<file path="config.mk">
export PLATFORM = ihp-sg13g2
export DESIGN_NAME = mem_stage_ctrl_flat
export DESIGN_NICKNAME = d
export VERILOG_FILES = /design/src/rtl/mem_stage_ctrl_if.sv /design/src/rtl/mem_stage_ctrl.sv /design/src/flat_wrapper.sv
export SDC_FILE = /design/constraint.sdc
export NUM_CORES = 1
export LEC_CHECK = 0
export BUFFER_PORTS_ARGS = -buffer_cell sg13g2_buf_4
export CELL_PAD_IN_SITES_DETAIL_PLACEMENT = 0
export CELL_PAD_IN_SITES_GLOBAL_PLACEMENT = 2
export CORE_MARGIN = 20
export CORE_UTILIZATION = 32
export CTS_CLUSTER_DIAMETER = 200
export DETAILED_ROUTE_END_ITERATION = 10
export HOLD_SLACK_MARGIN = 0.05
export PLACE_DENSITY = 0.83
export SLEW_MARGIN = 20
export SYNTH_ARGS = -nofsm -noshare
export SYNTH_HDL_FRONTEND = slang
export SYNTH_SLANG_ARGS = --single-unit
</file>
<file path="constraint.sdc">
create_clock -name cpu_clk_50M -period 1.2 [get_ports cpu_clk_50M]
set_clock_uncertainty 0.05 [all_clocks]
set_input_delay 0.06 -clock cpu_clk_50M [delete_from_list [all_inputs] [get_ports cpu_clk_50M]]
set_output_delay 0.06 -clock cpu_clk_50M [all_outputs]
set_load 0.01 [all_outputs]
</file>
<file path="src/rtl/mem_stage_ctrl_if.sv">
// Data-bus interface between the MEM stage and the memory system.
//  master: MEM stage (drives req/we/be/addr/wdata, receives ack/rdata)
//  slave : memory side
//  dbus_req   bus request, held until ack or timeout
//  dbus_we    1 = store
//  dbus_be    byte enables, bit i = byte lane i (little-endian)
//  dbus_addr  word address, low two bits always 0
//  dbus_wdata lane-replicated store data
//  dbus_ack   access complete, rdata valid in the same cycle
//  dbus_rdata read data
interface mem_stage_ctrl_if;
  logic        dbus_req;
  logic        dbus_we;
  logic [3:0]  dbus_be;
  logic [31:0] dbus_addr;
  logic [31:0] dbus_wdata;
  logic        dbus_ack;
  logic [31:0] dbus_rdata;

  modport master (
    output dbus_req, dbus_we, dbus_be, dbus_addr, dbus_wdata,
    input  dbus_ack, dbus_rdata
  );

  modport slave (
    input  dbus_req, dbus_we, dbus_be, dbus_addr, dbus_wdata,
    output dbus_ack, dbus_rdata
  );
endinterface

</file>
<file path="src/rtl/mem_stage_ctrl.sv">
// MEM stage plus MEM/WB register of MiniMIPS32.
// Takes the mem_* bundle from the EXE/MEM register, runs loads/stores on the
// data bus with a req/ack handshake, size-extends load data and presents
// registered write-back info. Holds upstream (stall_req) while an access is
// pending.
//  cpu_clk_50M / cpu_rst_n   clock, async active-low reset
//  mem_aluop/wa/wreg/wd/din  instruction bundle (wd = ALU result / address)
//  stall_req                 combinational hold request to upstream stages
//  dbus                      data bus (master side)
//  wb_wa/wb_wreg/wb_wd       registered write-back info
//  exc_adel/exc_ades         1-cycle pulses on misaligned load/store
//  bus_err                   1-cycle pulse when an access times out
module mem_stage_ctrl #(
  parameter int ALUOP_W = 8,
  parameter int TIMEOUT = 255
) (
  input  logic               cpu_clk_50M,
  input  logic               cpu_rst_n,
  input  logic [ALUOP_W-1:0] mem_aluop,
  input  logic [4:0]         mem_wa,
  input  logic               mem_wreg,
  input  logic [31:0]        mem_wd,
  input  logic [31:0]        mem_din,
  output logic               stall_req,
  mem_stage_ctrl_if.master   dbus,
  output logic [4:0]         wb_wa,
  output logic               wb_wreg,
  output logic [31:0]        wb_wd,
  output logic               exc_adel,
  output logic               exc_ades,
  output logic               bus_err
);

  localparam logic [ALUOP_W-1:0] OP_LB  = ALUOP_W'(8'h90);
  localparam logic [ALUOP_W-1:0] OP_LBU = ALUOP_W'(8'h91);
  localparam logic [ALUOP_W-1:0] OP_LH  = ALUOP_W'(8'h92);
  localparam logic [ALUOP_W-1:0] OP_LHU = ALUOP_W'(8'h93);
  localparam logic [ALUOP_W-1:0] OP_LW  = ALUOP_W'(8'h94);
  localparam logic [ALUOP_W-1:0] OP_SB  = ALUOP_W'(8'h98);
  localparam logic [ALUOP_W-1:0] OP_SH  = ALUOP_W'(8'h99);
  localparam logic [ALUOP_W-1:0] OP_SW  = ALUOP_W'(8'h9A);

  localparam logic [7:0] CNT_LAST = 8'(TIMEOUT - 1);

  typedef enum logic [1:0] {IDLE, WAIT, DONE} state_t;

  // access size encoding for the captured load
  localparam logic [1:0] SZ_B = 2'd0;
  localparam logic [1:0] SZ_H = 2'd1;
  localparam logic [1:0] SZ_W = 2'd2;

  state_t      state_q;
  logic [7:0]  cnt_q;
  logic        req_q, we_q;
  logic [3:0]  be_q;
  logic [31:0] addr_q, wdata_q;
  logic        ld_q, sgn_q;
  logic [1:0]  sz_q, off_q;
  logic [4:0]  wb_wa_q;
  logic        wb_wreg_q;
  logic [31:0] wb_wd_q;
  logic        adel_q, ades_q, berr_q;

  // ---------------- decode of the incoming bundle ----------------
  logic        is_load, is_store, is_mem, is_half, is_word, misal;
  logic [1:0]  off;
  logic [3:0]  be_d;
  logic [31:0] wdata_d;
  logic [1:0]  sz_d;
  logic        sgn_d;

  assign off      = mem_wd[1:0];
  assign is_load  = (mem_aluop == OP_LB) || (mem_aluop == OP_LBU) || (mem_aluop == OP_LH) ||
                    (mem_aluop == OP_LHU) || (mem_aluop == OP_LW);
  assign is_store = (mem_aluop == OP_SB) || (mem_aluop == OP_SH) || (mem_aluop == OP_SW);
  assign is_mem   = is_load || is_store;
  assign is_half  = (mem_aluop == OP_LH) || (mem_aluop == OP_LHU) || (mem_aluop == OP_SH);
  assign is_word  = (mem_aluop == OP_LW) || (mem_aluop == OP_SW);
  assign misal    = (is_half && off[0]) || (is_word && (off != 2'b00));
  assign sgn_d    = (mem_aluop == OP_LB) || (mem_aluop == OP_LH);

  always_comb begin
    sz_d = SZ_W;
    if (is_half) sz_d = SZ_H;
    else if (!is_word) sz_d = SZ_B;
  end

  always_comb begin
    be_d    = 4'b1111;
    wdata_d = mem_din;
    if (mem_aluop == OP_SB) begin
      be_d    = 4'b0001 << off;
      wdata_d = {4{mem_din[7:0]}};
    end else if (mem_aluop == OP_SH) begin
      be_d    = off[1] ? 4'b1100 : 4'b0011;
      wdata_d = {2{mem_din[15:0]}};
    end
  end

  // ---------------- load lane select / extension ----------------
  // Uses the captured size/offset so it does not depend on upstream holding.
  logic [7:0]  rd_b;
  logic [15:0] rd_h;
  logic [31:0] ld_data;

  always_comb begin
    rd_b = dbus.dbus_rdata[7:0];
    case (off_q)
      2'd1:    rd_b = dbus.dbus_rdata[15:8];
      2'd2:    rd_b = dbus.dbus_rdata[23:16];
      2'd3:    rd_b = dbus.dbus_rdata[31:24];
      default: rd_b = dbus.dbus_rdata[7:0];
    endcase
    rd_h = off_q[1] ? dbus.dbus_rdata[31:16] : dbus.dbus_rdata[15:0];
    case (sz_q)
      SZ_B:    ld_data = {{24{sgn_q & rd_b[7]}}, rd_b};
      SZ_H:    ld_data = {{16{sgn_q & rd_h[15]}}, rd_h};
      default: ld_data = dbus.dbus_rdata;
    endcase
  end

  // Gated by reset so upstream is released the moment reset asserts, even
  // if a memory op is still sitting on the mem_* inputs.
  assign stall_req = cpu_rst_n &&
                     ((state_q == WAIT) || ((state_q == IDLE) && is_mem && !misal));

  // ---------------- FSM + registers ----------------
  always_ff @(posedge cpu_clk_50M or negedge cpu_rst_n) begin
    if (!cpu_rst_n) begin
      state_q   <= IDLE;
      cnt_q     <= '0;
      req_q     <= 1'b0;
      we_q      <= 1'b0;
      be_q      <= '0;
      addr_q    <= '0;
      wdata_q   <= '0;
      ld_q      <= 1'b0;
      sgn_q     <= 1'b0;
      sz_q      <= SZ_B;
      off_q     <= '0;
      wb_wa_q   <= '0;
      wb_wreg_q <= 1'b0;
      wb_wd_q   <= '0;
      adel_q    <= 1'b0;
      ades_q    <= 1'b0;
      berr_q    <= 1'b0;
    end else begin
      adel_q <= 1'b0;
      ades_q <= 1'b0;
      berr_q <= 1'b0;
      case (state_q)
        IDLE: begin
          if (!is_mem) begin
            wb_wa_q   <= mem_wa;
            wb_wreg_q <= mem_wreg;
            wb_wd_q   <= mem_wd;
          end else if (misal) begin
            adel_q    <= is_load;
            ades_q    <= is_store;
            wb_wreg_q <= 1'b0;
          end else begin
            req_q     <= 1'b1;
            we_q      <= is_store;
            be_q      <= be_d;
            addr_q    <= {mem_wd[31:2], 2'b00};
            wdata_q   <= wdata_d;
            ld_q      <= is_load;
            sgn_q     <= sgn_d;
            sz_q      <= sz_d;
            off_q     <= off;
            cnt_q     <= '0;
            // previous instruction already had its write-back cycle
            wb_wreg_q <= 1'b0;
            state_q   <= WAIT;
          end
        end
        WAIT: begin
          if (req_q && dbus.dbus_ack) begin
            req_q   <= 1'b0;
            state_q <= DONE;
            if (ld_q) begin
              wb_wa_q   <= mem_wa;
              wb_wreg_q <= mem_wreg;
              wb_wd_q   <= ld_data;
            end else begin
              wb_wreg_q <= 1'b0;
            end
          end else if (cnt_q == CNT_LAST) begin
            req_q     <= 1'b0;
            berr_q    <= 1'b1;
            wb_wreg_q <= 1'b0;
            state_q   <= DONE;
          end else begin
            cnt_q <= cnt_q + 8'd1;
          end
        end
        DONE: begin
          // the held instruction advances upstream now; it is not re-issued
          wb_wreg_q <= 1'b0;
          state_q   <= IDLE;
        end
        default: state_q <= IDLE;
      endcase
    end
  end

  assign dbus.dbus_req   = req_q;
  assign dbus.dbus_we    = we_q;
  assign dbus.dbus_be    = be_q;
  assign dbus.dbus_addr  = addr_q;
  assign dbus.dbus_wdata = wdata_q;

  assign wb_wa    = wb_wa_q;
  assign wb_wreg  = wb_wreg_q;
  assign wb_wd    = wb_wd_q;
  assign exc_adel = adel_q;
  assign exc_ades = ades_q;
  assign bus_err  = berr_q;

endmodule

</file>
<file path="src/flat_wrapper.sv">
// flat-port wrapper written by rule: the top's interface ports become plain ports
module mem_stage_ctrl_flat 
#(
  parameter int ALUOP_W = 8,
  parameter int TIMEOUT = 255
)
  (cpu_clk_50M, cpu_rst_n, mem_aluop, mem_wa, mem_wreg, mem_wd, mem_din, stall_req, wb_wa, wb_wreg, wb_wd, exc_adel, exc_ades, bus_err, dbus_dbus_req, dbus_dbus_we, dbus_dbus_be, dbus_dbus_addr, dbus_dbus_wdata, dbus_dbus_ack, dbus_dbus_rdata);
  mem_stage_ctrl_if dbus_i ();
  input  logic cpu_clk_50M;
  input  logic cpu_rst_n;
  input  logic [ALUOP_W-1:0] mem_aluop;
  input  logic [4:0] mem_wa;
  input  logic mem_wreg;
  input  logic [31:0] mem_wd;
  input  logic [31:0] mem_din;
  output logic stall_req;
  output logic [4:0] wb_wa;
  output logic wb_wreg;
  output logic [31:0] wb_wd;
  output logic exc_adel;
  output logic exc_ades;
  output logic bus_err;
  output wire logic [$bits(dbus_i.dbus_req)-1:0] dbus_dbus_req;
  output wire logic [$bits(dbus_i.dbus_we)-1:0] dbus_dbus_we;
  output wire logic [$bits(dbus_i.dbus_be)-1:0] dbus_dbus_be;
  output wire logic [$bits(dbus_i.dbus_addr)-1:0] dbus_dbus_addr;
  output wire logic [$bits(dbus_i.dbus_wdata)-1:0] dbus_dbus_wdata;
  input wire logic [$bits(dbus_i.dbus_ack)-1:0] dbus_dbus_ack;
  input wire logic [$bits(dbus_i.dbus_rdata)-1:0] dbus_dbus_rdata;
  assign dbus_dbus_req = dbus_i.dbus_req;
  assign dbus_dbus_we = dbus_i.dbus_we;
  assign dbus_dbus_be = dbus_i.dbus_be;
  assign dbus_dbus_addr = dbus_i.dbus_addr;
  assign dbus_dbus_wdata = dbus_i.dbus_wdata;
  assign dbus_i.dbus_ack = dbus_dbus_ack;
  assign dbus_i.dbus_rdata = dbus_dbus_rdata;
  mem_stage_ctrl #(.ALUOP_W(ALUOP_W), .TIMEOUT(TIMEOUT)) u_core (.cpu_clk_50M(cpu_clk_50M), .cpu_rst_n(cpu_rst_n), .mem_aluop(mem_aluop), .mem_wa(mem_wa), .mem_wreg(mem_wreg), .mem_wd(mem_wd), .mem_din(mem_din), .stall_req(stall_req), .dbus(dbus_i), .wb_wa(wb_wa), .wb_wreg(wb_wreg), .wb_wd(wb_wd), .exc_adel(exc_adel), .exc_ades(exc_ades), .bus_err(bus_err));
endmodule
</file>
<file path="ihp-sg13g2_excerpts/config.mk">
# Excerpt of ihp-sg13g2/config.mk
# A value set with ?= is a default, which the design's own settings replace.
export DONT_USE_CELLS += \
sg13g2_lgcp_1 \
sg13g2_sighold \
sg13g2_slgcp_1 \
sg13g2_dfrbp_2
export IO_PLACER_V ?= Metal2
export IO_PLACER_H ?= Metal3
export CORE_MARGIN ?= 17.5
export PLACE_DENSITY ?= 0.65
export MIN_ROUTING_LAYER    ?= Metal2
export MAX_ROUTING_LAYER    ?= Metal5
</file>
<file path="ihp-sg13g2_excerpts/tech.lef">
# Excerpt of ihp-sg13g2/lef/sg13g2_tech.lef
LAYER Metal2
  TYPE ROUTING ;
  DIRECTION VERTICAL ;
  PITCH 0.48 ;
  WIDTH 0.20 ;
END Metal2
LAYER Metal3
  TYPE ROUTING ;
  DIRECTION HORIZONTAL ;
  PITCH 0.42 ;
  WIDTH 0.20 ;
END Metal3
LAYER Metal4
  TYPE ROUTING ;
  DIRECTION VERTICAL ;
  PITCH 0.48 ;
  WIDTH 0.20 ;
END Metal4
LAYER Metal5
  TYPE ROUTING ;
  DIRECTION HORIZONTAL ;
  PITCH 0.42 ;
  WIDTH 0.20 ;
END Metal5
# Excerpt of ihp-sg13g2/lef/sg13g2_stdcell.lef
SITE CoreSite
  CLASS CORE ;
  SIZE 0.48 BY 3.78 ;
END CoreSite
</file>
<file path="ihp-sg13g2_excerpts/setRC.tcl">
# Excerpt of ihp-sg13g2/setRC.tcl
# kohm/um and pF/um, for estimates until the routed wires are extracted.
set_layer_rc -layer Metal2 -resistance 2.53519E-03 -capacitance 1.69121E-04
set_layer_rc -layer Metal3 -resistance 1.54329E-03 -capacitance 1.82832E-04
set_layer_rc -layer Metal4 -resistance 6.31424E-04 -capacitance 1.66454E-04
set_layer_rc -layer Metal5 -resistance 6.84051E-04 -capacitance 8.57431E-05
set_wire_rc -signal -resistance 2.07259E-03 -capacitance 1.73072E-04
set_wire_rc -clock -resistance 2.48603E-03 -capacitance 1.44812E-04
</file>
<file path="ihp-sg13g2_excerpts/cells.lib">
/* Excerpt of the cell library that the flow read, with its values unchanged. Cells: for some kinds
   of gate, the type with the most total area after synthesis of run 1. It also covers part of the
   worst setup path after layout of run 1. Some of that path's arcs have their delay table, with
   only the index points near the path's slews and loads. The other tables are samples, cut to their
   first index points. Everything else is left out. */
/* ihp-sg13g2/lib/sg13g2_stdcell_typ_1p20V_25C.lib */
library (sg13g2_stdcell_typ_1p20V_25C) {
  delay_model : table_lookup;
  capacitive_load_unit (1,pf);
  leakage_power_unit : "1pW";
  time_unit : "1ns";
  voltage_unit : "1V";
  nom_temperature : 25;
  nom_voltage : 1.2;
  operating_conditions (sg13g2_stdcell_typ_1p20V_25C) {
    process : 1;
    temperature : 25;
    voltage : 1.2;
  }
  power_lut_template (POWER_7x7ds1) {
    variable_1 : input_transition_time;
    variable_2 : total_output_net_capacitance;
  }
  lu_table_template (TIMING_DELAY_7x7ds1) {
    variable_1 : input_net_transition;
    variable_2 : total_output_net_capacitance;
  }
  power_lut_template (passive_POWER_7x1ds1) {
    variable_1 : input_transition_time;
  }
  cell (sg13g2_a21oi_1) {
    area : 9.072;
    cell_leakage_power : 114.477;
    pin (Y) {
      direction : "output";
      function : "!((A1*A2)+B1)";
    }
    pin (A1) {
      direction : "input";
      capacitance : 0.00301392;
    }
    pin (A2) {
      direction : "input";
      capacitance : 0.00304949;
    }
    pin (B1) {
      direction : "input";
      capacitance : 0.00287829;
    }
  }
  cell (sg13g2_a21oi_2) {
    area : 14.5152;
    pin (Y) {
      direction : "output";
      function : "!((A1*A2)+B1)";
      timing () {
        related_pin : "A1";
        timing_sense : negative_unate;
        timing_type : combinational;
        cell_rise (TIMING_DELAY_7x7ds1) {
          index_1 ("0.0186, 0.0966, 0.174");
          index_2 ("0.001, 0.0468");
          values ( \
            "0.0426892, 0.17852", \
            "0.0672979, 0.210893", \
            "0.0802396, 0.238021" \
          );
        }
      }
    }
    pin (A1) {
      direction : "input";
      capacitance : 0.00581304;
    }
    pin (A2) {
      direction : "input";
      capacitance : 0.00608028;
    }
    pin (B1) {
      direction : "input";
      capacitance : 0.00564011;
    }
  }
  cell (sg13g2_buf_8) {
    area : 23.5872;
    pin (X) {
      direction : "output";
      function : "A";
      timing () {
        related_pin : "A";
        timing_sense : positive_unate;
        timing_type : combinational;
        cell_fall (TIMING_DELAY_7x7ds1) {
          index_1 ("0.0186, 0.0966");
          index_2 ("0.001, 0.1872, 0.312");
          values ( \
            "0.0630408, 0.128584, 0.164302", \
            "0.100198, 0.166951, 0.202729" \
          );
        }
      }
    }
    pin (A) {
      direction : "input";
      capacitance : 0.00856578;
    }
  }
  cell (sg13g2_dfrbpq_1) {
    area : 48.9888;
    cell_leakage_power : 510.516;
    pin (Q) {
      direction : "output";
      function : "IQ";
    }
    pin (CLK) {
      direction : "input";
      capacitance : 0.00276968;
      internal_power () {
        rise_power (passive_POWER_7x1ds1) {
          index_1 ("0.0186, 0.0966, 0.174");
          values ( \
            "0.0110468, 0.0106605, 0.0106869" \
          );
        }
      }
    }
    pin (D) {
      direction : "input";
      capacitance : 0.00141962;
    }
    pin (RESET_B) {
      direction : "input";
      capacitance : 0.00508666;
    }
    ff (IQ,IQN) {
      clear : "RESET_B'";
      clocked_on : "CLK";
      next_state : "D";
    }
  }
  cell (sg13g2_dfrbpq_2) {
    area : 50.8032;
    pin (Q) {
      direction : "output";
      function : "IQ";
      timing () {
        related_pin : "CLK";
        timing_sense : non_unate;
        timing_type : rising_edge;
        cell_fall (TIMING_DELAY_7x7ds1) {
          index_1 ("0.0186, 0.0966, 0.174");
          index_2 ("0.001, 0.0468");
          values ( \
            "0.166796, 0.229169", \
            "0.204373, 0.266674", \
            "0.229688, 0.291984" \
          );
        }
      }
    }
    pin (CLK) {
      direction : "input";
      capacitance : 0.00277906;
    }
    pin (D) {
      direction : "input";
      capacitance : 0.00142328;
    }
    pin (RESET_B) {
      direction : "input";
      capacitance : 0.00513072;
    }
    ff (IQ,IQN) {
      clear : "RESET_B'";
      clocked_on : "CLK";
      next_state : "D";
    }
  }
  cell (sg13g2_mux2_1) {
    area : 18.144;
    cell_leakage_power : 246.339;
    pin (X) {
      direction : "output";
      function : "(!S*A0)+(S*A1)";
      internal_power () {
        related_pin : "S";
        rise_power (POWER_7x7ds1) {
          index_1 ("0.0186, 0.0966");
          index_2 ("0.001, 0.0234, 0.039");
          values ( \
            "0.00907677, 0.00945737, 0.00948487", \
            "0.00898543, 0.00934673, 0.00940513" \
          );
        }
      }
    }
    pin (A0) {
      direction : "input";
      capacitance : 0.00278055;
    }
    pin (A1) {
      direction : "input";
      capacitance : 0.00288461;
    }
    pin (S) {
      direction : "input";
      capacitance : 0.00505031;
    }
  }
  cell (sg13g2_nand2_1) {
    area : 7.2576;
    cell_leakage_power : 81.2456;
    pin (Y) {
      direction : "output";
      function : "!(A*B)";
    }
    pin (A) {
      direction : "input";
      capacitance : 0.00288593;
    }
    pin (B) {
      direction : "input";
      capacitance : 0.00297812;
    }
  }
  cell (sg13g2_nor4_2) {
    area : 21.7728;
    pin (Y) {
      direction : "output";
      function : "!(A+B+C+D)";
      timing () {
        related_pin : "B";
        timing_sense : negative_unate;
        timing_type : combinational;
        cell_rise (TIMING_DELAY_7x7ds1) {
          index_1 ("0.0186, 0.0966");
          index_2 ("0.001, 0.0468, 0.078");
          values ( \
            "0.106402, 0.381209, 0.565723", \
            "0.131772, 0.407908, 0.592791" \
          );
        }
      }
    }
    pin (A) {
      direction : "input";
      capacitance : 0.00575888;
    }
    pin (B) {
      direction : "input";
      capacitance : 0.00571716;
    }
    pin (C) {
      direction : "input";
      capacitance : 0.00567206;
    }
    pin (D) {
      direction : "input";
      capacitance : 0.00553397;
    }
  }
}
</file>
======== After elaboration in Yosys (flattened, before gate mapping) ========
Cells that the tools add are included.
word-level totals
  flip-flop bits (word level) ............. 125
  input bits .............................. 113
cells by class
  add/sub/neg operators ................... 1
  equal/unequal tests ..................... 23
  shift operators ......................... 1
  multiplexer cells ....................... 46
  bitwise gates (word level) .............. 3
  reductions and logical operators ........ 31
operators by type and width
  operator             count
  $mux 32              5
  $pmux 32 s2          2
  $eq 8x8->1 const B   9
  $mux 8               4
  $pmux 8 s3           1
  $mux 1               16
  $mux 16              1
  $pmux 8 s2           1
  $mux 5               3
  $logic_or 1x1->1     13
  $mux 2               6
  $mux 4               3
  $ne 2x2->1 const B   5
  $pmux 5 s2           1
  $add 8x1->8 const B  1
  $reduce_and 4->1     2
  $eq 2x1->1 const B   3
  $eq 2x2->1 const B   3
  $logic_and 1x1->1    6
  $reduce_and 3->1     2
  $reduce_and 5->1     1
  $logic_not 2->1      2
  $ne 2x1->1 const B   2
  $pmux 2 s2           1
  other kinds (10)     12

======== Depth between registers and ports, before layout ========
Gate-level depths: netlist of run 1.
  depth after elaboration ................. 10
  depth in mapped cells ................... 9

======== Worst setup path before layout of run 1 ========
OpenSTA, ideal clock, no wires.
  path type ............................... input-to-reg
  start point ............................. input port mem_aluop[1]
  end point ............................... register u_core.wdata_q[29] (netlist: u_core.dbus.dbus_wdata[29])
  arrival time ............................ 1.066 ns
  path slack .............................. -0.037 ns
  cell stages on the path ................. 9
  buffers on the path ..................... 4
  cell sequence ........................... buf_8 > o21ai_1 > nand3b_1 > nor4_2 > and2_1 > buf_8 > buf_16 > buf_16 > mux2_1
between the ends
  cells in the longest elaborated chain, start to end .. 7
  elaborated cells between the ends (all ways) .. 25
  classes of those cells .................. eq/ne: 8; mux: 2; bitwise: 1; reduce/logical: 14
ends and longest elaborated chain
  what                                                   RTL line                                                          text
  from (decl)                                            flat_wrapper.sv:11                                                input logic [ALUOP_W-1:0] mem_aluop;
  $eq 8x8->1 (on tied branches)                          mem_stage_ctrl.sv:73, mem_stage_ctrl.sv:77, mem_stage_ctrl.sv:74
  $logic_or 1x1->1 (on tied branches) (2 in series)      mem_stage_ctrl.sv:73, mem_stage_ctrl.sv:77
  $logic_or 1x1->1 or $logic_and 1x1->1 (tied branches)  mem_stage_ctrl.sv:73, mem_stage_ctrl.sv:79
  $logic_or 1x1->1 (on tied branches)                    mem_stage_ctrl.sv:74, mem_stage_ctrl.sv:79
  $logic_or 1x1->1 or $not 1->1 (tied branches)          --
  $reduce_and 3->1 (no line)                             --
  to (signal assigned)                                   mem_stage_ctrl.sv:166                                             wdata_q <= wdata_d;
  to (decl)                                              mem_stage_ctrl.sv:56                                              logic [31:0] addr_q, wdata_q;
Parallel ways exist; a longest one is shown, timed or not.
A chain may end at the register's enable or synchronous reset.

======== Worst setup path in the final report of run 1 ========
  start point ............................. register u_core.state_q[0]
  end point ............................... output port stall_req
between the ends
  cells in the longest elaborated chain, start to end .. 5
  elaborated cells between the ends (all ways) .. 6
  classes of those cells .................. eq/ne: 1; reduce/logical: 5
ends and longest elaborated chain
  what                             RTL line               text
  from (decl)                      mem_stage_ctrl.sv:52   state_t state_q;
  from (signal assigned)           mem_stage_ctrl.sv:130  state_q <= IDLE;
  from (signal assigned)           mem_stage_ctrl.sv:174  state_q <= WAIT;
  from (signal assigned)           mem_stage_ctrl.sv:180  state_q <= DONE;
  $logic_not 2->1                  mem_stage_ctrl.sv:125  ((state_q == WAIT) || ((state_q == IDLE) && is_mem && !misal));
  $logic_and 1x1->1 (2 in series)  mem_stage_ctrl.sv:125
  $logic_or 1x1->1 (*)             mem_stage_ctrl.sv:125
  $logic_and 1x1->1 (*)            mem_stage_ctrl.sv:124  assign stall_req = cpu_rst_n &&
  to (decl)                        flat_wrapper.sv:16     output logic stall_req;
Every way passes the cells marked *; elsewhere a longest branch is shown, timed or not.

======== The excerpt's cells in the synthesized netlist of run 1 ========
cells by type
  cell                           count  area of all instances (um^2)
  dfrbpq_1                       125    6,123.6
  mux2_1                         126    2,286.1
  nand2_1                        39     283.0
  a21oi_1                        26     235.9
  buf_8                          9      212.3
  nor4_2                         3      65.3
  types not in the excerpt (27)  269    2,668.3
  all cells                      597    11,874.6

======== Cell delays on the worst setup path of the routed design of run 1 ========
With extracted wires. A load is pins plus wire; the timer also models wire resistance, so a delay can differ from the table's value at that load.
start of the path
  path type ............................... reg-to-output
  clock arrival at the launching flip-flop .. 0.3657 ns
arcs
  cell      arc       transitions   wire delay to the input (ns)  slew at the input (ns)  load (pF)  cell delay (ns)
  dfrbpq_2  CLK -> Q  rise -> fall  0.0000                        0.0248                  0.0229     0.1995
  buf_8     A -> X    fall -> fall  0.0002                        0.0476                  0.0119     0.0807
  nor4_2    B -> Y    fall -> rise  0.0002                        0.0210                  0.0129     0.1787
  nand2_2   A -> Y    rise -> fall  0.0002                        0.1647                  0.0146     0.1012
  buf_8     A -> X    fall -> fall  0.0001                        0.0758                  0.0260     0.0991
  a21oi_2   A1 -> Y   fall -> rise  0.0007                        0.0267                  0.0136     0.0826
  buf_8     A -> X    rise -> rise  0.0003                        0.0816                  0.0126     0.0910
at the end point
  arrival time ............................ 1.2004 ns
  required time ........................... 1.0900 ns
  path slack .............................. -0.1104 ns

==> metrics.md, run 1 <==
| Metric | Value |
|---|---|
| Run status | `finished with violations` |
| FF-to-FF setup slack | `-0.09 ns` |
| Worst path required time | `1.09 ns` |
| Mapped Area | `0.0119 mm2` |
| Crit. Startpoint | `u_core.state_q[0]` |
| Worst path top cell family by delay | `simple AND/OR/NAND/NOR gates` |
| Top-area cell type share of the netlist area | `0.516` |
| Critical path type | `reg2out` |
| Power density cells | `1010 mW/mm2` |
| Synth area leaders | `dfrbpq_1 (52%), mux2_1 (19%), nand2_1 (2.4%)` |
| Main synth FF type | `dfrbpq_1` |
| WL final | `34.6 mm` |
| GR Util Metal4 | `0.000644` |
| ANT nets after route | `0` |
| Via count of the routed design | `6133` |
| Critical path's slowest cell | `dfrbpq_2` |
| Buffers & Inverters on Critical Path | `3` |
| Max cap viols | `0` |
| Hold WC Path Type | `in2reg` |
| Total gr overflow | `0` |
| Levels on crit path | `6` |
| Overall Global Routing Usage | `0.0832` |
| Clock-pin transition on the worst setup and hold timing paths | `0.02 ns` |
| Pleak | `1.24 uW` |
| Dpl ws | `-0.181 ns` |
| Gpl congestion | `0.579` |
| Minimum clock period after layout | `1.31 ns` |
| Slew HR | `0.907` |
| Post-DP HPWL | `25.7 mm` |
| R2R Path End | `u_core.dbus.dbus_wdata[26]` |
| R2R depth | `8` |
| IO Count | `225` |
| Worst-Margin Slew | `0.234 ns` |
| Final hold violations | `0` |
| Avg WL per Cell | `31.8 um` |
| Metal3 GRT Util | `0.130` |
| # diodes | `0` |
| Die ar. | `0.0541 mm2` |
| N_taps | `0` |
| Worst-path maximum fanout | `5` |
| Row Count | `50` |
| Maximum vdd drop | `11400 uV` |
| TritonCTS clock tree | `built` |
| Pins over their fanout limit | `1` |
| CTS Buf Count | `49` |
| First-pass GRT wire length | `50.8 mm` |
| Yosys Warn Count | `1` |
| PortBufs | `222` |
| F_max | `0.763 GHz` |
| Syn avg cell area | `19.9 um2` |
| Largest net degree at the start of global routing | `17` |
| Register area share after synthesis | `0.516` |
| Min-delay src | `dbus_dbus_rdata[14]` |
| Vias in the first global route | `6659` |
| Yosys cell types | `33` |
| CTS max path bufs | `3` |
| # clock sinks | `125` |
| Cell accounting for the most synthesized area | `dfrbpq_1` |
| Die width | `233 um` |
| Fillcell total | `1889` |
| Critical path launch point type | `flop` |
| Drt pass-1 iters | `4` |
| Final nets | `1199` |
| Clock Tree Root | `buf_8` |
| Unrepaired setup endpoints after global routing | `true` |
| Failing checks | `max-fanout violations, negative setup slack` |
| Core footprint | `0.0364 mm2` |
| Starting density of the core | `0.326` |
| Register bit total from synthesis | `125` |
| Drt drc | `0` |
| # setup viols final | `78` |
| Area growth syn-to-layout | `69.8%` |
| Critical path, cell by cell | `buf_8 > nor4_2 > nand2_2 > buf_8 > a21oi_2 > buf_8` |
| Area of the multi-input gates | `0.00509 mm2` |
| GR peak layer | `Metal2` |
| Iter 0 DRT Violations | `246` |
| Worst skew pair latency | `0.37 ns` |
| Final period util | `1.09` |
| CP endpoint kind | `output port` |
| CP arrival | `1.20 ns` |
| Cells after synthesis | `597` |
| CP endpoint | `stall_req` |
| Largest stage delay on the critical path | `0.20 ns` |
| Vias per cell | `5.64` |
| Final setup margin | `-0.110 ns` |
| Initial antenna violation count | `0` |
| H-tree levels | `5` |
| Metal2 usage | `0.211` |
| Layout cell share with drive strength beyond 1 | `0.343` |
| Setup Total Neg Slack | `-3.19 ns` |
| Storage element area | `0.00613 mm2` |
| Most common cell on crit path | `buf_8` |
| Die Span Y | `233 um` |
| Max-slew violation count | `0` |
| Worst r2r src | `u_core.state_q[0]` |
[kinds of logic after synthesis]
logic type,count (synthesis),share of synthesized area
buffers and inverters,73,0.0631
other,1,0.000611
AO/OA/AOI/OAI,96,0.0861
flip-flops,125,0.516
multiplexers,127,0.196
XOR/XNOR,4,0.00489
AND/OR/NAND/NOR,171,0.134
[repair_timing]
action,in CTS,in global routing
setup buffers,21,14
gates cloned,0,0
pin swaps,20,20
hold endpoints to repair,130,6
endpoints found under the setup margin,70,122
gates resized for setup,25,64
hold buffers,106,2
[metal layers]
layer / share of wire / vias to the layer above / routed length, um
Metal1: - / 3212 / -
Metal2: 0.55 / 2825 / 19000
Metal3: 0.43 / 96 / 15000
Metal4: 0.018 / 0 / 635
Metal5: 0 / - / 0
[tightest hold or removal path: cells and delay by family]
| kind | cells | cell delay (ns) |
|---|---|---|
| compound gates | 3 | 0.31 |
| buf+inv | 1 | 0.06 |
[cell type report]
cell class,instances,area share
Clock buffer,49,0.0746
Clock inverter,3,0.000810
Inverter,19,0.00522
Multi-Input combinational cell,398,0.253
Sequential cell,125,0.304
Tie cell,2,0.000720
Timing Repair Buffer,491,0.362
[cells in the mapped netlist, types with 3 or more instances]
cell and instances:
a221oi_1 10, dfrbpq_1 125, nor4_1 5, nand2b_1 7, nand2_1 39, a22oi_1 18, buf_1 29, a21o_1 18
nor4_2 3, nand3b_1 19, and2_1 9, nand4_1 4, a21oi_1 26, buf_2 13, nor2b_1 20, buf_8 9
nand3_1 25, nor3_1 13, mux2_1 126, inv_1 19, nor2_1 21, o21ai_1 24
[registers in the layout (all words and copies together) (netlist names)]
name,flops
u_core.state_q,2
u_core.wb_wreg,1
u_core.ld_q,1
u_core.wb_wd,32
u_core.dbus.dbus_we,1
u_core.sz_q,2
u_core.dbus.dbus_req,1
u_core.wb_wa,5
u_core.dbus.dbus_be,4
u_core.off_q,2
u_core.bus_err,1
u_core.cnt_q,8
u_core.dbus.dbus_addr,30
u_core.dbus.dbus_wdata,32
u_core.exc_adel,1
u_core.sgn_q,1
u_core.exc_ades,1
[report_power, final]
group          total (uW)  switching [uW]  internal (uW)
Combinational        6420            2470           3950
Clock                5550            1600           3950
Sequential           8480             660           7820
Total               20400            4720          15700
[worst min-delay path by stage]
stage                       end  slack [ns]  cells past startpoint
2_1_floorplan    u_core.bus_err        0.11                      0
3_3_place_gp     u_core.wb_wreg        0.19                      3
3_5_place_dp    u_core.wb_wa[3]        0.21                      2
4_1_cts        u_core.wb_wd[14]        0.06                      4
5_1_grt         u_core.exc_ades        0.06                      4
6_report       u_core.wb_wd[14]        0.06                      4
[stage by stage]
stage	hold WS [ns]	area, um2	utilization	power [uW]	cells
5_1_grt	0.0557	20200	0.554	21300	1087
3_5_place_dp	0.208	16000	0.439	14100	906
4_1_cts	0.0600	19500	0.536	20000	1084
6_report	0.0609	20200	0.554	20400	1087
3_3_place_gp	0.191	16000	0.439	14000	906
2_1_floorplan	0.107	11900	-	10700	598
[placed cells by master (no fill, tap or decap), types with 2 or more instances in the layout]
master         instances
nor2_2                 2
and2_1                 7
nor2b_1               18
buf_2                 26
a21oi_2                2
tielo                  2
nor2b_2                2
nor3_1                12
nor2_1                19
buf_1                 89
dlygate4sd3_1        106
buf_8                 56
dfrbpq_1             121
a22oi_1               18
nor4_1                 2
nand3_1               25
a21o_1                18
a221oi_1              10
buf_16                34
nand2b_2               3
buf_4                229
nand2b_1               5
a21oi_1               24
nand4_1                4
nand2_2                5
nor4_2                 6
nand2_1               34
and4_1                 2
xnor2_1                2
inv_1                 21
xor2_1                 2
o21ai_1               24
and2_2                 2
dfrbpq_2               4
mux2_1               126
nand3b_1              19
Note: power is estimated with default switching activity, not from simulation.
==> run 2, diff against run 1 <==
--- a/config.mk
+++ b/config.mk
@@ -14,6 +14,7 @@
 export DETAILED_ROUTE_END_ITERATION = 10
 export HOLD_SLACK_MARGIN = 0.05
 export PLACE_DENSITY = 0.83
+export SKIP_LAST_GASP = 1
 export SLEW_MARGIN = 20
 export SYNTH_ARGS = -nofsm -noshare
 export SYNTH_HDL_FRONTEND = slang
==> metrics.md, run 2 (same netlist as run 1, synthesis figures left out) <==
| Metric | Value |
|---|---|
| Final nets | `1201 (+0.17%)` |
| Starting density of the core | `0.326 (unchanged)` |
| Final Instance Area | `0.0201 mm2 (-0.23%)` |
| Worst skew pair latency | `0.37 ns (about the same)` |
| Placed Area | `0.0160 mm2 (unchanged)` |
| Row Count | `50 (unchanged)` |
| WL final | `34.6 mm (about the same)` |
| # setup viols final | `58 (-26%)` |
| Largest stage delay on the critical path | `0.20 ns (about the same)` |
| F_max | `0.758 GHz (-0.69%)` |
| Slew HR | `0.906 (-0.00112)` |
| Die width | `233 um (unchanged)` |
| Pleak | `1.24 uW (about the same)` |
| Drt drc | `0 (unchanged)` |
| Critical path launch point type | `flop` |
| Most frequent cells in the layout | `buf_4 (229), mux2_1 (126), dfrbpq_1 (121)` |
| CTS max path bufs | `3 (unchanged)` |
| Unrepaired setup endpoints after global routing | `true` |
| Total gr overflow | `0 (unchanged)` |
| Post-DP HPWL | `25.7 mm (unchanged)` |
| Critical path's slowest cell | `dfrbpq_2` |
| CP endpoint kind | `output port` |
| Layout cell share with drive strength beyond 1 | `0.338 (-0.00522)` |
| Run status | `finished with violations` |
| Via count of the routed design | `6115 (-0.29%)` |
| Iter 0 DRT Violations | `213 (-13%)` |
| ANT nets after route | `0 (unchanged)` |
| Max-slew violation count | `0 (unchanged)` |
| Final hold violations | `0 (unchanged)` |
| Post-Route Utilization | `0.553 (-0.00130)` |
| Clock-pin transition on the worst setup and hold timing paths | `0.02 ns (about the same)` |
| Critical path type | `reg2out` |
| Dpl ws | `-0.181 ns (unchanged)` |
| Maximum vdd drop | `14000 uV (+23%)` |
| # diodes | `0 (unchanged)` |
| First-pass GRT wire length | `50.8 mm (about the same)` |
| CP arrival | `1.21 ns (about the same)` |
| Final period util | `1.10 (+0.00757)` |
| Core footprint | `0.0364 mm2 (unchanged)` |
| Tot Pwr | `20500 uW (about the same)` |
| # clock sinks | `125 (unchanged)` |
| H-tree levels | `5 (unchanged)` |
| Worst path required time | `1.09 ns (about the same)` |
| Die Span Y | `233 um (unchanged)` |
| Drt pass-1 iters | `4 (unchanged)` |
| PortBufs | `222 (unchanged)` |
| N_taps | `0 (unchanged)` |
| Avg WL per Cell | `31.8 um (-0.14%)` |
| Critical path, cell by cell | `buf_8 > nor4_2 > nand2_2 > buf_8 > a21oi_2 > buf_8` |
| Failing checks | `max-fanout violations, negative setup slack` |
| Worst-Margin Slew | `0.236 ns (+0.00281 ns)` |
| Gpl congestion | `0.579 (unchanged)` |
| Final setup margin | `-0.119 ns (-0.00909 ns)` |
| Largest net degree at the start of global routing | `17 (unchanged)` |
| CTS Buf Count | `49 (unchanged)` |
| TritonCTS clock tree | `built` |
| Minimum clock period after layout | `1.32 ns (+0.00909 ns)` |
| Area growth syn-to-layout | `69.4%` |
| IO Count | `225 (unchanged)` |
| Initial antenna violation count | `0 (unchanged)` |
| Vias per cell | `5.62 (-0.48%)` |
| Vias in the first global route | `6681 (+0.33%)` |
| Most common cell on crit path | `buf_8` |
| Die ar. | `0.0541 mm2 (unchanged)` |
| Overall Global Routing Usage | `0.0833 (about the same)` |
| Commonest non-fill, non-tap cell in the layout | `buf_4` |
| Clock Tree Root | `buf_8` |
| Power density cells | `1020 mW/mm2 (+0.30%)` |
| Hold WC Path Type | `in2reg` |
| Pins over their fanout limit | `1 (unchanged)` |
| Max cap viols | `0 (unchanged)` |
| Worst-path maximum fanout | `5 (unchanged)` |
[run 2: cell count changes in the layout (fill, tap and decap cells not counted), sizes merged]
cell	change
dlygate4sd3	+2
[run 2: final cells by class]
type / count / area, um2
clock buffers: 49 / 1500
clock inverters: 3 / 16.3
fillers: 1891 / 16300
inverters: 19 / 103
multi-input cells: 398 / 5080
flip-flops and latches: 125 / 6130
tie cells: 2 / 14.5
repair buffers: 493 / 7260
[run 2: timing repair]
item	CTS	global route
setup buffers	21	14
hold endpoints to repair	130	1
endpoints found under the setup margin	70	120
pin swaps	15	16
resized for setup	16	62
hold buffers	108	1
[run 2: worst paths after layout]
check / startpoint / end / slack (ns) / cells past startpoint
setup / recovery: u_core.state_q[0] / stall_req / -0.12 / 6
hold / removal: dbus_dbus_rdata[14] / u_core.wb_wd[14] / 0.06 / 4
setup reg to reg: u_core.state_q[0] / u_core.dbus.dbus_wdata[26] / -0.10 / 8
hold reg to reg: u_core.wb_wd[3] / u_core.wb_wd[3] / 0.23 / 2
max in group asynchronous: cpu_rst_n / u_core.wb_wd[31] / 0.38 / 4
min in group asynchronous: cpu_rst_n / u_core.dbus.dbus_wdata[3] / 0.26 / 2
[run 2: stage by stage]
stage,setup TNS (ns),std cells,hold slack [ns]
global route,-8.97,1089,0.0556
finish,-3.22,1089,0.0553
global placement,-11.52,906,0.191
detailed placement,-13.48,906,0.208
CTS,-9.37,1086,0.0600
floorplan,-0.0135,598,0.107
[run 2: power by group]
part	internal, uW	switching (uW)
clock	3950	1600
combinational	3950	2470
sequential	7820	659
total	15700	4730
[run 2: per-layer routing]
| metal | routed length, um | GRT usage |
|---|---|---|
| Metal2 | 19200 | 0.211 |
| Metal5 | 0 | 0 |
| Metal3 | 14900 | 0.130 |
| Metal4 | 500 | 0.000644 |
[run 2: critical path: cells and delay by family (launching register included)]
family	cells	cell delay, ns
AND/OR/NAND/NOR	2	0.28
AO/OA/AOI/OAI	1	0.08
buffers and inverters	3	0.27
flip-flops	1	0.20
==> run 3, diff against run 2 <==
--- a/config.mk
+++ b/config.mk
@@ -13,7 +13,7 @@
 export CTS_CLUSTER_DIAMETER = 200
 export DETAILED_ROUTE_END_ITERATION = 10
 export HOLD_SLACK_MARGIN = 0.05
-export PLACE_DENSITY = 0.83
+export PLACE_DENSITY = 0.89
 export SKIP_LAST_GASP = 1
 export SLEW_MARGIN = 20
 export SYNTH_ARGS = -nofsm -noshare
==> metrics.md, run 3 (same netlist as run 1, synthesis figures left out) <==
| Metric | Value |
|---|---|
| Run status | `finished with violations` |
| Failing checks | `max-fanout violations, negative setup slack` |
| Commonest non-fill, non-tap cell in the layout | `buf_4` |
| # clock sinks | `125 (unchanged)` |
| CTS Buf Count | `49 (unchanged)` |
| Hold Crit Endpoint | `u_core.sz_q[1]` |
| DR WL Metal4 | `776 um (+55%)` |
| Vias per cell | `5.77 (+2.7%)` |
| Routed wl Metal3 | `14.5 mm (-2.9%)` |
| Hold path cells | `5 (+1)` |
| FF-to-FF setup slack | `-0.06 ns (+0.04 ns)` |
| Buffers & Inverters on Critical Path | `5 (+2)` |
| Largest net degree at the start of global routing | `17 (unchanged)` |
| Placed insts | `895 (-1.2%)` |
| Pins over their fanout limit | `1 (unchanged)` |
| Overall Global Routing Usage | `0.0844 (+0.00115)` |
| Worst hold margin | `0.0729 ns (+0.0176 ns)` |
| H-tree levels | `5 (unchanged)` |
| Maximum vdd drop | `15200 uV (+8.2%)` |
| Drt drc | `0 (unchanged)` |
| Core footprint | `0.0364 mm2 (unchanged)` |
| TritonCTS clock tree | `built` |
| Final period util | `1.14 (+0.0397)` |
| Via count of the routed design | `6190 (+1.2%)` |
| R2R depth | `7 (-1)` |
| Critical path type | `in2out` |
| Clock Tree Root | `buf_8` |
| Die Span Y | `233 um (unchanged)` |
| Tot Pwr | `19800 uW (-3.5%)` |
| Die ar. | `0.0541 mm2 (unchanged)` |
| Minimum clock period after layout | `1.37 ns (+0.0476 ns)` |
| Row Count | `50 (unchanged)` |
| Layout cell share with drive strength beyond 1 | `0.319 (-0.0192)` |
| N_taps | `0 (unchanged)` |
| Avg WL per Cell | `32.2 um (+1.5%)` |
| Post-DP HPWL | `25.9 mm (+0.76%)` |
| Worst-Margin Slew | `0.313 ns (+0.0763 ns)` |
| Largest stage delay on the critical path | `0.39 ns (+0.19 ns)` |
| Fillcell total | `1908 (+0.90%)` |
| PortBufs | `222 (unchanged)` |
| Slew HR | `0.875 (-0.0304)` |
| Gpl congestion | `0.542 (-6.3%)` |
| Worst path required time | `1.09 ns (about the same)` |
| Power density cells | `1020 mW/mm2 (-0.11%)` |
| IO Count | `225 (unchanged)` |
| Unrepaired setup endpoints after global routing | `true` |
| Initial antenna violation count | `0 (unchanged)` |
| Post-Route Utilization | `0.534 (-0.0185)` |
| Critical path, cell by cell | `buf_4 > dlygate4sd3_1 > nor2b_1 > a21o_1 > a22oi_1 > nand2_2 > buf_8 > buf_16 > a21oi_2 > buf_8` |
| Psw | `4580 uW (-3.3%)` |
| Worst skew pair latency | `0.37 ns (about the same)` |
| Sw frac | `0.232 (+0.000328)` |
| Most common cell on crit path | `buf_8` |
| CP arrival | `1.26 ns (+0.05 ns)` |
| Clock-pin transition on the worst setup and hold timing paths | `0.02 ns (about the same)` |
| Worst r2r src | `u_core.state_q[1]` |
| Internal power | `15200 uW (-3.5%)` |
| Vias in the first global route | `6599 (-1.2%)` |
| Final setup margin | `-0.167 ns (-0.0476 ns)` |
| # diodes | `0 (unchanged)` |
| Max cap viols | `0 (unchanged)` |
| Metal2 wire length | `19.3 mm (+0.76%)` |
| Hold WC Path Type | `in2reg` |
| Area growth syn-to-layout | `63.7%` |
| ANT nets after route | `0 (unchanged)` |
| Pleak | `1.27 uW (+2.3%)` |
| # setup viols final | `78 (+34%)` |
| Total gr overflow | `0 (unchanged)` |
| Crit. Startpoint | `mem_aluop[1]` |
| Final nets | `1185 (-1.3%)` |
| Most frequent cells in the layout | `buf_4 (232), mux2_1 (126), dfrbpq_1 (122)` |
| First-pass GRT wire length | `51.3 mm (+0.96%)` |
| Iter 0 DRT Violations | `289 (+36%)` |
| Post-route insts no fill | `1073 (-1.5%)` |
| CTS max path bufs | `3 (unchanged)` |
| Critical path's slowest cell | `dlygate4sd3_1` |
| Sequential Power Share | `0.429 (+0.015)` |
| Combinational Power Share | `0.289 (-0.025)` |
| F_max | `0.732 GHz (-3.5%)` |
| Starting density of the core | `0.326 (unchanged)` |
| Final Instance Area | `0.0194 mm2 (-3.3%)` |
| Final hold violations | `0 (unchanged)` |
| Drt pass-1 iters | `7 (+3)` |
| Die width | `233 um (unchanged)` |
| Max-slew violation count | `0 (unchanged)` |
| Worst path top cell family by delay | `buffers and inverters` |
| Worst-path maximum fanout | `4 (-1)` |
| Min-delay src | `mem_aluop[4]` |
| R2R Path End | `u_core.dbus.dbus_addr[9]` |
| Part of the power in the clock network | `0.282 (+0.010)` |
| WL final | `34.6 mm (about the same)` |
| Placed Area | `0.0157 mm2 (-1.5%)` |
| CP endpoint kind | `output port` |
| Critical path launch point type | `input port` |
-- run 3: power by group through the flow --
stage                     Sequential, uW  Clock (uW)  Combinational (uW)
after floorplan                     8570           0                2090
after global placement              8490           0                5270
final                               8470        5570                5710
after CTS                           8470        5600                5700
after global routing                8620        5840                6170
after detailed placement            8490           0                5320
-- run 3: what timing repair did --
action	in CTS	in global routing
pin swaps	4	7
setup endpoints to repair	64	117
setup buffers	10	9
cloned	0	0
hold buffers	111	0
gates resized for setup	28	6
endpoints found under the hold margin	120	0
-- run 3: routing by layer --
metal	share of wire	GRT usage	vias to the layer above
Metal1	-	-	3180
Metal2	0.56	0.220	2897
Metal3	0.42	0.126	113
Metal4	0.022	0.00257	0
Metal5	0	0	-
-- run 3: worst max-delay path by stage --
stage | end | cells past startpoint
6_report | stall_req | 10
5_1_grt | stall_req | 7
4_1_cts | stall_req | 7
3_5_place_dp | u_core.dbus.dbus_addr[6] | 8
3_3_place_gp | u_core.dbus.dbus_addr[6] | 8
2_1_floorplan | u_core.dbus.dbus_wdata[29] | 9
-- run 3: worst reg2reg max path: cells and delay by family (launching register included) --
family / cells / stage delay [ns]
buf+inv: 4 / 0.49
flops: 1 / 0.19
mux: 1 / 0.14
simple gates: 2 / 0.27
-- run 3: cell type report --
class / count / area (um2) / share of cell area
tie: 2 / 14.5 / 0.000747
sequential: 125 / 6130 / 0.315
clock inverter: 3 / 16.3 / 0.000840
inverter: 19 / 103 / 0.00532
multi-input combinational: 398 / 5060 / 0.260
clock buffer: 49 / 1500 / 0.0774
timing repair buffer: 477 / 6610 / 0.340
-- run 3: metrics by stage --
step                      setup slack, ns  TNS, ns
final                              -0.167    -2.23
after global routing               -0.262    -9.05
after CTS                          -0.189    -2.84
after detailed placement           -0.269   -20.31
after global placement             -0.198   -14.00
after floorplan                  -0.00674  -0.0135
